<file path="src/rtl/regfile_write_arbiter.sv">
// Two-requester write-port arbiter for RegisterFile with round-robin grants
// and a clear sweep that zeroes every register after reset or on request.
module regfile_write_arbiter #(
  parameter int N = 8,
  parameter int A = 3,
  parameter bit CLEAR_ON_RESET = 1'b1
) (
  input  logic         clk,
  input  logic         rst,
  input  logic         a_valid,
  input  logic [A-1:0] a_addr,
  input  logic [N-1:0] a_data,
  output logic         a_ready,
  input  logic         b_valid,
  input  logic [A-1:0] b_addr,
  input  logic [N-1:0] b_data,
  output logic         b_ready,
  input  logic         clr_start,
  output logic         busy,
  output logic [1:0]   gnt,
  output logic         we3,
  output logic [A-1:0] wa3,
  output logic [N-1:0] wd3
);

  typedef enum logic {CLEAR, SERVE} state_t;

  typedef struct packed {
    logic         full;
    logic [A-1:0] addr;
    logic [N-1:0] data;
  } slot_t;

  state_t       state, state_n;
  slot_t        sa, sa_n, sb, sb_n;
  logic         ptr, ptr_n;
  logic [A-1:0] cnt, cnt_n;
  logic         we3_n;
  logic [A-1:0] wa3_n;
  logic [N-1:0] wd3_n;
  logic [1:0]   gnt_n;
  logic         ga, gb;

  assign busy    = (state == CLEAR);
  assign a_ready = rst & (state == SERVE) & ~sa.full;
  assign b_ready = rst & (state == SERVE) & ~sb.full;

  // ptr=0 favours A when both slots hold a request
  assign ga = sa.full & (~sb.full | ~ptr);
  assign gb = sb.full & ~ga;

  always_comb begin
    state_n = state;
    sa_n    = sa;
    sb_n    = sb;
    ptr_n   = ptr;
    cnt_n   = cnt;
    we3_n   = 1'b0;
    wa3_n   = wa3;
    wd3_n   = wd3;
    gnt_n   = 2'b00;
    unique case (state)
      CLEAR: begin
        we3_n = 1'b1;
        wa3_n = cnt;
        wd3_n = '0;
        cnt_n = cnt + 1'b1;
        if (cnt == {A{1'b1}})
          state_n = SERVE;
      end
      SERVE: begin
        if (clr_start) begin
          sa_n.full = 1'b0;
          sb_n.full = 1'b0;
          cnt_n     = '0;
          state_n   = CLEAR;
        end else begin
          if (a_valid && a_ready)
            sa_n = '{full: 1'b1, addr: a_addr, data: a_data};
          if (b_valid && b_ready)
            sb_n = '{full: 1'b1, addr: b_addr, data: b_data};
          unique case (1'b1)
            ga: begin
              we3_n     = 1'b1;
              wa3_n     = sa.addr;
              wd3_n     = sa.data;
              gnt_n     = 2'b01;
              sa_n.full = 1'b0;
              ptr_n     = 1'b1;
            end
            gb: begin
              we3_n     = 1'b1;
              wa3_n     = sb.addr;
              wd3_n     = sb.data;
              gnt_n     = 2'b10;
              sb_n.full = 1'b0;
              ptr_n     = 1'b0;
            end
            default: ;
          endcase
        end
      end
      default: ;
    endcase
  end

  always_ff @(posedge clk or negedge rst) begin
    if (!rst) begin
      state <= CLEAR_ON_RESET ? CLEAR : SERVE;
      sa    <= '0;
      sb    <= '0;
      ptr   <= 1'b0;
      cnt   <= '0;
      we3   <= 1'b0;
      wa3   <= '0;
      wd3   <= '0;
      gnt   <= 2'b00;
    end else begin
      state <= state_n;
      sa    <= sa_n;
      sb    <= sb_n;
      ptr   <= ptr_n;
      cnt   <= cnt_n;
      we3   <= we3_n;
      wa3   <= wa3_n;
      wd3   <= wd3_n;
      gnt   <= gnt_n;
    end
  end

endmodule
</file>
<file path="config.mk">
export PLATFORM = ihp-sg13g2
export DESIGN_NAME = regfile_write_arbiter
export DESIGN_NICKNAME = d
export VERILOG_FILES = /design/src/rtl/regfile_write_arbiter.sv
export SDC_FILE = /design/constraint.sdc
export NUM_CORES = 1
export LEC_CHECK = 0
export ABC_AREA = 1
export BUFFER_PORTS_ARGS = -buffer_cell sg13g2_buf_2
export CAP_MARGIN = 20
export CORE_ASPECT_RATIO = 1.1
export CORE_MARGIN = 22
export CORE_UTILIZATION = 40
export DETAILED_ROUTE_END_ITERATION = 8
export SETUP_SLACK_MARGIN = 0.3
export SLEW_MARGIN = 40
export SYNTH_ARGS = -nofsm -noshare
export SYNTH_HDL_FRONTEND = slang
export SYNTH_SLANG_ARGS = --single-unit
</file>
<file path="constraint.sdc">
create_clock -name clk -period 0.9 [get_ports clk]
set_clock_uncertainty 0.1 [all_clocks]
set_input_delay 0.045 -clock clk [delete_from_list [all_inputs] [get_ports clk]]
set_output_delay 0.045 -clock clk [all_outputs]
set_load 0.05 [all_outputs]
</file>
# Word-level counts from Yosys, hierarchy flattened
# Cells that the tools add are included.
[totals]
reg_bits = 43
ram_bits = 0
latchBits = 0
memories = 0
inputBits = 27
mem_bits_ro = 0
output_inout_bits = 17
[op_classes]
addsub = 1
div = 0
bitwise = 12
muxes = 24
magnitude_cmp = 0
eq_ne = 4
reduce_logical = 12
mul = 0
shift = 0
[op_table]
columns = ["cell", "n"]
rows = [
  ["case mux 8 bit (2 select lines)", 2],
  ["two-way mux 12 bit", 2],
  ["case mux 3 bit (2 select lines)", 3],
  ["AND reduction 3 bit", 3],
  ["two-way mux 1 bit", 8],
  ["two-way mux 8 bit", 1],
  ["two-way mux 3 bit", 2],
  ["inverter 1 bit", 6],
  ["case mux 1 bit (2 select lines)", 3],
  ["AND reduction 2 bit", 3],
  ["nonzero test 3 bit", 2],
  ["AND 1 bit", 5],
  ["two-way mux 2 bit", 2],
  ["inequality test 2 bit, second input constant", 2],
  ["case mux 2 bit (2 select lines)", 1],
  ["adder 3 x 1 -> 3 bit, second input constant", 1],
  ["equality test 3 bit, second input constant", 1],
  ["inequality test 3 x 1 -> 1 bit, second input constant", 1],
  ["logical AND 1 bit", 2],
  ["nonzero test 2 bit", 1],
  ["OR reduction 2 bit", 1],
  ["OR 1 bit", 1],
]

# Longest topological paths before layout
# Gate-level depths: netlist of run 1.
[logic_depth]
word_depth = 9
depth_mapped = 8
mapped_depth_nobuf = 7

# Least setup slack after synthesis of run 1
# No wires, ideal clock.
[synth_path]
kind = "reg2reg"
start = "reg state"
end = "reg sb[0] (netlist bit)"
stages_incl_launch_ff = 8
required_ns = 0.674
path_buffers = 3
arrival_ns = 0.928
setup_slack_ns = -0.255
cell_sequence = "dfrbpq_1 > buf_16 > nand2_2 > nor2_2 > nand3_1 > buf_4 > buf_8 > o21ai_1"
[synth_between]
elab_chain_len = 4
[synth_lines]
columns = ["element", "line_no", "rtl"]
rows = [
  ["start, declared", "34", "state_t state, state_n;"],
  ["start signal, assigned", "109", "state <= CLEAR_ON_RESET ? CLEAR : SERVE;"],
  ["start signal, assigned", "119", "state <= state_n;"],
  ["AND 1 bit (2 in a row)", "46", "assign b_ready = rst & (state == SERVE) & ~sb.full;"],
  ["named net b_ready", "17", "output logic b_ready,"],
  ["logical AND 1 bit", "80", "if (b_valid && b_ready)"],
  ["AND reduction 3 bit (no line)", "n/a", ""],
  ["end signal, assigned", "121", "sb <= sb_n;"],
  ["end, declared", "35", "slot_t sa, sa_n, sb, sb_n;"],
]
# The timed path passes the listed nets, and every way through them passes these cells.
# A chain may end at the register's enable or synchronous reset.

# Final worst setup path of run 1
[layout_path]
start = "reg state"
end = "reg sa[1] (netlist bit)"
[layout_between]
elab_chain_len = 4
[layout_lines]
columns = ["element", "line_no", "rtl"]
rows = [
  ["AND 1 bit (2 in a row)", "45", "assign a_ready = rst & (state == SERVE) & ~sa.full;"],
  ["logical AND 1 bit", "78", "if (a_valid && a_ready)"],
  ["AND reduction 3 bit (no line) *", "n/a", ""],
  ["end signal, assigned", "120", "sa <= sa_n;"],
  ["end, declared", "35", ""],
]
# Mark *: on every way between the ends. The rest lies on a longest branch, timed or not.

==> key figures, run 1 <==
Status
  – Outcome: finished, violations left
  – Failing checks: negative setup slack

Synth
  – Post-synth net total: 244
  – Synth warnings: 1
  – Yosys top cell by area: dfrbpq_1
  – Seq cells post-synth: 43
  – Mapped Avg Cell Area: 16.5 um2
  – Post-Syn Area: 0.00358 mm2
  – Seq/Total Area, Yosys: 58.9%
  – Post-Syn Instances: 217
  – Largest cells by area after synthesis: dfrbpq_1 59%, o21ai_1 11%, nand2_1 11%
  – Netlist cell types: 20
  – Synth top area share: 58.9%

Clock tree
  – Root Buffer Master: buf_4
  – Max clock buf depth: 2
  – Depth of the CTS H-tree: 3
  – CTS tree: built
  – Total CTS buffers: 9
  – Clock Pin Slew Worst Setup and Hold Paths: 50 ps
  – CTS Hold Bufs: 22
  – Clock latency on the worst-skew pair: 230 ps
  – Num Clock Sinks: 43

Routing
  – WL/cell: 19.8 um
  – DRT Wirelength: 6740 um
  – Iteration-0 DRC Markers: 62
  – Post-route DRC: 0
  – DRT Pass-1 Iters: 4
  – Post-DRT Antenna Nets: 0
  – DR top layer: Metal4
  – Vias per inst: 4.91
  – DR vias: 1669
  – Wire length on Metal4: 44 um
  – Metal3 Wirelength: 2770 um
  – Metal2 wire length: 3930 um

Cells and area
  – Area of the multi-input gates: 0.00115 mm2
  – Nets: 362
  – Layout cell share with drive strength beyond 1: 36.2%
  – Fillers: 448
  – Commonest cells after routing, fill and taps aside: 44 x o21ai_1, 42 x nand2_1, 36 x buf_2, 33 x inv_1, 30 x buf_8
  – Syn-to-layout area delta: 50.1%
  – Non-filler cells, final: 340
  – Inserted Diodes: 0
  – Commonest non-fill, non-tap cell in the layout: o21ai_1
  – Register area: 0.00214 mm2

Setup path
  – Crit path capture type: register
  – WP data required: 890 ps
  – Max stage delay cell, worst path: dfrbpq_2
  – Crit-path cells: inv_8 -> nor2_2 -> nand3_1 -> buf_4 -> buf_8 -> o21ai_1
  – Crit path DAT: 1020 ps
  – Crit-path max cell delay: 240 ps
  – Setup CP Type: reg2reg
  – CP Max Fanout: 8
  – Startpoint types: register

Floorplanning
  – Height of the die: 143 um
  – Die Wd: 134 um
  – Die area: 0.0192 mm2
  – I/O pin count: 44
  – Starting density of the core: 40.6%
  – Core area: 0.00882 mm2
  – # Taps: 0
  – # rows: 26

Pwr
  – Static leakage: 267 nW
  – Pwr dens: 1180 mW/mm2
  – Max IR drop VDD: 0.0101 V

STA
  – Min Clock Period, post-route: 1030 ps
  – Fin. max-slew vios: 0
  – Final worst-path cycle share: 115%
  – RSZ-0062 raised after global routing: yes
  – Max-fanout violation count: 0
  – Fin. Hold Viols: 0
  – Worst slew margin: 91.4%
  – Final setup fails: 39
  – Highest Clock Rate: 970 MHz
  – Post-route setup slack: -131 ps
  – Slew @ Worst Pin: 217 ps

Place
  – Port bufs: 43
  – GP Congestion: 0.480
  – Inst Count DP: 287
  – HPWL after DPL: 5060 um
  – Dpl ws: -88.6 ps

Global route
  – Total gr overflow: 0
  – All-layer global routing usage: 5.05%
  – Largest net degree at the start of global routing: 9
  – Vias in the first global route: 1703
  – Initial antenna violation count: 0
  – First-pass GRT wire length: 10300 um

Flow run
  – Max-capacitance violation count: 0

Worst hold path
  – Worst min path class: in2reg
## layout make-up
type                       instances  area share [%]
sequential                        43            39.8
timing repair buffer             117            31.6
multi-input combinational        131            21.4
inverter                          33            3.99
clock buffer                      11            2.70
clock inverter                     5           0.507
## kinds of logic after synthesis
group	after synthesis	synth area share (%)
simple gates	77	16.3
flops	43	58.9
buf+inv	43	10.9
compound gates	54	13.9
## worst paths after layout
| check | startpoint | to | slack, ps | cells after the start |
|---|---|---|---|---|
| max in group asynchronous | rst | sa[1] | 360 | 4 |
| worst max register to register | state | sa[1] | -130 | 6 |
| worst max-delay path | state | sa[1] | -130 | 6 |
| worst min register to register | sa[5] | sa[5] | 190 | 2 |
| worst min-delay path | a_valid | sa[11] | 10 | 6 |
| min in group asynchronous | rst | state | 40 | 2 |
## where the power goes
group / total, mW / switching (mW) / internal (mW)
clock network: 0.837 / 0.428 / 0.409
registers: 3.58 / 0.258 / 3.32
logic: 1.90 / 0.908 / 0.997
## Yosys cell counts
cell,count
a21oi_1,8
nand4_1,1
nor2_1,15
a22oi_1,1
dfrbpq_1,43
buf_8,4
a21oi_2,1
inv_1,31
buf_2,1
nand3_1,3
nor2b_1,1
buf_16,1
buf_4,2
buf_1,2
o21ai_1,44
nand2_2,1
nand2_1,53
inv_4,1
inv_8,1
nor2_2,3
## worst max-delay path: cells and delay by family (launching register included)
family / cells / cell delay [ps]
compound gates: 1 / 100
buf+inv: 3 / 250
flops: 1 / 240
simple gates: 2 / 210
## stage by stage
step	power (mW)	instance area (um2)	TNS, ps	hold slack [ps]	util [%]
floorplan	4.44	3620	-6470	42.0	-
global placement	4.86	4230	-1610	119	47.9
detailed placement	4.89	4230	-1730	122	47.9
CTS	6.21	5240	-2460	-27.6	59.4
global route	6.61	5370	-5550	-5.63	60.9
finish	6.32	5370	-3210	11.3	60.9
## timing repair
action,4_1_cts,5_1_grt
hold endpoints to repair,23,1
setup buffers,12,3
endpoints found under the setup margin,60,60
pin swaps,5,6
gates resized for setup,66,19
## state kept, by name (all words and copies together), names as in the netlist
name   cells
sa        12
state      1
sb        12
gnt        2
wa3        3
ptr        1
we3        1
wd3        8
cnt        3
## metal layers
layer	vias up	track usage, %
Metal5	-	0
Metal4	0	0
Metal3	14	7.50
Metal2	695	13.5
Metal1	960	-
Power figures use the tool's default switching activity.
==> inputs of run 2 (changes only) <==
- CORE_ASPECT_RATIO: 1.1 -> unset
==> run 2 against run 1 <==
  * The flow finishes with violations (negative hold slack, negative setup slack)
  * Non-clock buffer count grew 5
  * Maximum frequency up 0.18%
  * Core utilization rose by 2.3 points
  * Sequential cell count is the same
  * Via count grew 2.9%
  * Combinational power about the same
  * First-iteration DRC count unchanged
  * Wire length rose by 4.9%
  * Global-route usage is 0.19 points higher
  * Clock power rose by 1%
  * Sequential power is essentially flat
  * Critical path type unchanged
  * Critical endpoint is now sa[0]
  * Largest cell class unchanged
==> key figures, run 2 (synthesized netlist as in run 1, its figures left out) <==
STA
  – Highest Clock Rate: 971 MHz
  – Fin. max-slew vios: 0
  – Max-fanout violation count: 0
  – Final setup fails: 42
  – Min Clock Period, post-route: 1030 ps
  – Slew @ Worst Pin: 219 ps
  – Worst slew margin: 91.3%
  – Fin. Hold Viols: 6
  – RSZ-0062 raised after global routing: yes
  – Post-route setup slack: -129 ps
  – WHS: -27.9 ps
  – Final worst-path cycle share: 114%

Global route
  – Vias in the first global route: 1853
  – Largest net degree at the start of global routing: 9
  – All-layer global routing usage: 5.24%
  – Initial antenna violation count: 0
  – Total gr overflow: 0
  – First-pass GRT wire length: 11100 um

Cells and area
  – Commonest non-fill, non-tap cell in the layout: nand2_1
  – Layout cell share with drive strength beyond 1: 35.4%
  – Inserted Diodes: 0
  – Biggest regs: sa x12, sb x12, wd3 x8
  – Non-filler cells, final: 345
  – Fillers: 438
  – Commonest cells after routing, fill and taps aside: 46 x nand2_1, 44 x o21ai_1, 35 x buf_2, 32 x inv_1, 31 x buf_1
  – Syn-to-layout area delta: 50.6%
  – Final core utilization: 63.1%
  – Finished Cell Area: 0.00539 mm2
  – Nets: 367

Floorplanning
  – I/O pin count: 44
  – Die area: 0.0192 mm2
  – Height of the die: 139 um
  – Starting density of the core: 41.9%
  – Core area: 0.00853 mm2
  – Die Wd: 139 um
  – # rows: 24
  – # Taps: 0

Setup path
  – Crit path capture type: register
  – CP Max Fanout: 7
  – R2R Path End: sa[0]
  – R2r setup slk: -130 ps
  – WP data required: 900 ps
  – Critical path destination: sa[0]
  – FF-to-FF Start: state
  – Most used cell, CP: buf_8
  – Crit-path cells: nand2_2 -> nor2_2 -> nand3_1 -> buf_8 -> buf_8 -> o21ai_1
  – Setup CP Type: reg2reg
  – Max stage delay cell, worst path: dfrbpq_2
  – Startpoint types: register
  – Crit path DAT: 1030 ps
  – Cells on worst reg2reg path: 6
  – Crit-path max cell delay: 230 ps
  – Origin of the worst setup path: state

Pwr
  – Static leakage: 245 nW
  – Max IR drop VDD: 0.0162 V
  – Pwr dens: 1170 mW/mm2

Status
  – Outcome: finished, violations left
  – Failing checks: negative hold slack, negative setup slack

Clock tree
  – Root Buffer Master: buf_4
  – CTS tree: built
  – Num Clock Sinks: 43
  – Max clock buf depth: 2
  – Clock Pin Slew Worst Setup and Hold Paths: 50 ps
  – Total CTS buffers: 9
  – Clock latency on the worst-skew pair: 230 ps
  – CTS Hold Bufs: 22
  – Depth of the CTS H-tree: 3

Place
  – HPWL after DPL: 5160 um
  – Inst Count DP: 286
  – GP Congestion: 0.499
  – Cell Area, Placed: 0.00425 mm2
  – Port bufs: 43

Routing
  – Post-DRT Antenna Nets: 0
  – WL/cell: 20.5 um
  – Iteration-0 DRC Markers: 62
  – DRT Wirelength: 7080 um
  – DRT Pass-1 Iters: 4
  – Post-route DRC: 0
  – Vias per inst: 4.98
  – DR vias: 1717

Flow run
  – Max-capacitance violation count: 0

Worst hold path
  – Worst min path class: in2async
==> run 2: layer usage <==
metal | up-vias | GRT usage, % | wire length, um
Metal2 | 734 | 13.4 | 4010
Metal5 | - | 0 | 0
Metal3 | 17 | 8.18 | 2940
Metal4 | 0 | 0 | 126
Metal1 | 966 | - | -
==> run 2: worst min path at each step <==
stage,end,cells after the start,slack (ps)
after floorplan,cnt[0],0,40
after global placement,sa[7],3,120
after detailed placement,sb[0],3,120
after CTS,sb[11],2,-30
after global routing,sb[11],2,-50
final,sb[11],2,-30
==> run 2: repair_timing <==
action                                  in CTS  in global routing
setup buffers                               12                  9
endpoints found under the setup margin      60                 60
gates resized for setup                     55                 23
hold endpoints to repair                    28                  6
pin swaps                                    3                  5
cloned                                       0                  0
==> run 2: stage by stage <==
step	worst slack, ps	power [mW]	TNS, ps
floorplan	-242	4.44	-6470
global placement	-74.9	4.86	-1900
detailed placement	-118	4.89	-3100
CTS	-112	6.12	-3060
global route	-171	6.61	-5730
finish	-129	6.30	-3270
==> run 2: where the power goes <==
group / switching (mW) / total (mW) / internal, mW
Sequential: 0.245 / 3.56 / 3.32
Combinational: 0.907 / 1.88 / 0.978
Clock: 0.440 / 0.849 / 0.409
==> run 2: area by class of cell <==
class,instances,area [um2],area share (%)
clock buffers,11,145,2.69
flip-flops and latches,43,2140,39.7
inverters,33,205,3.80
multi-input cells,131,1140,21.1
repair buffers,122,1730,32.2
clock inverters,5,27.2,0.505
==> run 2: critical path: cells and delay by family (launching register included) <==
family | cells | cell delay [ps]
buffers and inverters | 2 | 200
flip-flops | 1 | 230
AND/OR/NAND/NOR | 3 | 280
AO/OA/AOI/OAI | 1 | 80
==> inputs of run 3 (changes only) <==
- CORE_UTILIZATION: 40 -> 39
- MAX_ROUTING_LAYER: unset -> Metal4
==> run 3 against run 2 <==
  * Hold slack better by 38 ps
  * Largest power group unchanged
  * Critical path type unchanged
  * First-iteration DRC count increased by 32%
  * Wire length is 4.2% higher
  * The run ends with negative setup slack unresolved
  * Sequential cell count is the same
  * Critical path depth grew 1
  * Highest routed layer unchanged
  * Cell area up 3.7%
  * Non-clock buffer count up 20
  * Sequential share of layout area shrank 1.4 points
  * Sequential power about the same
  * Clock power is essentially flat
  * Count of clock-buffer cells in the layout unchanged
==> key figures, run 3 (synthesized netlist as in run 1, its figures left out) <==
Pwr
  – Max IR drop VDD: 0.0116 V
  – Combinational share of power: 32.0%
  – Psw: 1.69 mW
  – Net Sw Frac: 26.0%
  – Part of the power in registers: 54.9%
  – Clock group share of total power: 13.1%
  – Pwr dens: 1160 mW/mm2
  – Static leakage: 269 nW
  – Total power: 6.49 mW
  – Int Power: 4.80 mW

Setup path
  – Startpoint types: register
  – Crit path DAT: 1030 ps
  – WP data required: 900 ps
  – Crit path capture type: register
  – FF-to-FF Start: state
  – Cells on worst reg2reg path: 7
  – R2r setup slk: -140 ps
  – Origin of the worst setup path: state
  – R2R Path End: wd3[6]
  – CP Max Fanout: 7
  – Setup CP Type: reg2reg

Clock tree
  – Depth of the CTS H-tree: 3
  – Max clock buf depth: 2
  – CTS Hold Bufs: 22
  – Clock Pin Slew Worst Setup and Hold Paths: 40 ps
  – Num Clock Sinks: 43
  – Root Buffer Master: buf_4
  – Clock latency on the worst-skew pair: 230 ps
  – Total CTS buffers: 9
  – CTS tree: built

Floorplanning
  – Die Wd: 140 um
  – # Taps: 0
  – Height of the die: 140 um
  – # rows: 25
  – I/O pin count: 44
  – Core area: 0.00903 mm2
  – Die area: 0.0195 mm2
  – Starting density of the core: 39.6%

Worst hold path
  – Hold path start: clr_start
  – Hold Path Cell Cnt: 4
  – Hold EP: we3
  – Worst min path class: in2reg

Routing
  – Metal3 Wirelength: 2990 um
  – WL/cell: 20.2 um
  – DRT Pass-1 Iters: 4
  – Post-DRT Antenna Nets: 0
  – Vias per inst: 4.96
  – Metal2 wire length: 4240 um
  – DRT Wirelength: 7370 um
  – DR vias: 1811
  – Iteration-0 DRC Markers: 82
  – Wire length on Metal4: 146 um
  – Post-route DRC: 0

STA
  – Highest Clock Rate: 964 MHz
  – Fin. Hold Viols: 0
  – Fin. max-slew vios: 0
  – Slew @ Worst Pin: 206 ps
  – Final setup fails: 44
  – Worst slew margin: 91.8%
  – Min Clock Period, post-route: 1040 ps
  – Max-fanout violation count: 0
  – WHS: 10.0 ps
  – Final worst-path cycle share: 115%
  – Post-route setup slack: -137 ps
  – RSZ-0062 raised after global routing: yes

Global route
  – First-pass GRT wire length: 11200 um
  – Initial antenna violation count: 0
  – All-layer global routing usage: 7.25%
  – Total gr overflow: 0
  – Largest net degree at the start of global routing: 9
  – Vias in the first global route: 1883

Cells and area
  – Biggest regs: sa x12, sb x12, wd3 x8
  – Non-filler cells, final: 365
  – Commonest non-fill, non-tap cell in the layout: o21ai_1
  – Layout cell share with drive strength beyond 1: 38.4%
  – Nets: 387
  – Final core utilization: 61.9%
  – Syn-to-layout area delta: 56.2%
  – Fillers: 456
  – Commonest cells after routing, fill and taps aside: 44 x o21ai_1, 43 x buf_1, 41 x buf_2, 39 x nand2_1, 32 x inv_1
  – Inserted Diodes: 0

Status
  – Failing checks: negative setup slack
  – Outcome: finished, violations left

Place
  – Inst Count DP: 293
  – HPWL after DPL: 5130 um
  – Port bufs: 43
  – GP Congestion: 0.599
  – Dpl ws: -123 ps

Flow run
  – Max-capacitance violation count: 0
## run 3: how the worst max path moves through the flow
stage | to | slack (ps) | depth (start not counted)
3_5_place_dp | wd3[2] | -120 | 7
3_3_place_gp | sa[4] | -80 | 6
5_1_grt | cnt[2] | -190 | 8
4_1_cts | sb[4] | -110 | 6
6_report | wd3[6] | -140 | 7
2_1_floorplan | sb[0] | -240 | 7
## run 3: critical path: stages, from the launching register on
cell	delay, ps
dfrbpq_2	240
inv_8	30
nor2_2	90
o21ai_1	120
inv_4	80
buf_1	80
o21ai_1	60
o21ai_1	100
## run 3: metal layers
metal	global-route usage (%)	vias to the layer above	part of all wire, %
Metal2	13.4	775	57
Metal1	-	1014	-
Metal5	-	-	0
Metal4	0	0	2.0
Metal3	8.05	22	41
## run 3: area by class of cell
class	instances	area, um2	share of cell area, %
clock buffers	11	145	2.60
clock inverters	5	27.2	0.487
inverters	33	212	3.80
multi-input cells	131	1170	21.0
flip-flops and latches	43	2140	38.3
repair buffers	142	1890	33.9
## run 3: through the flow
step                cell area (um2)  setup TNS, ps
CTS                            5280          -3050
floorplan                      3620          -6470
finish                         5590          -3300
global route                   5590          -5750
detailed placement             4250          -2720
global placement               4250          -2090
## run 3: power groups by stage
| stage | sequential [mW] | combinational, mW | clock, mW |
|---|---|---|---|
| after floorplan | 3.64 | 0.807 | 0 |
| after global placement | 3.55 | 1.33 | 0 |
| after detailed placement | 3.56 | 1.35 | 0 |
| after CTS | 3.55 | 1.84 | 0.877 |
| after global routing | 3.60 | 2.26 | 0.942 |
| final | 3.56 | 2.08 | 0.848 |
## run 3: timing repair
action | CTS | global route
cloned | 0 | 0
resized for setup | 65 | 38
pin swaps | 4 | 10
setup buffers | 17 | 17
endpoints found under the hold margin | 24 | 1
setup endpoints to repair | 60 | 60
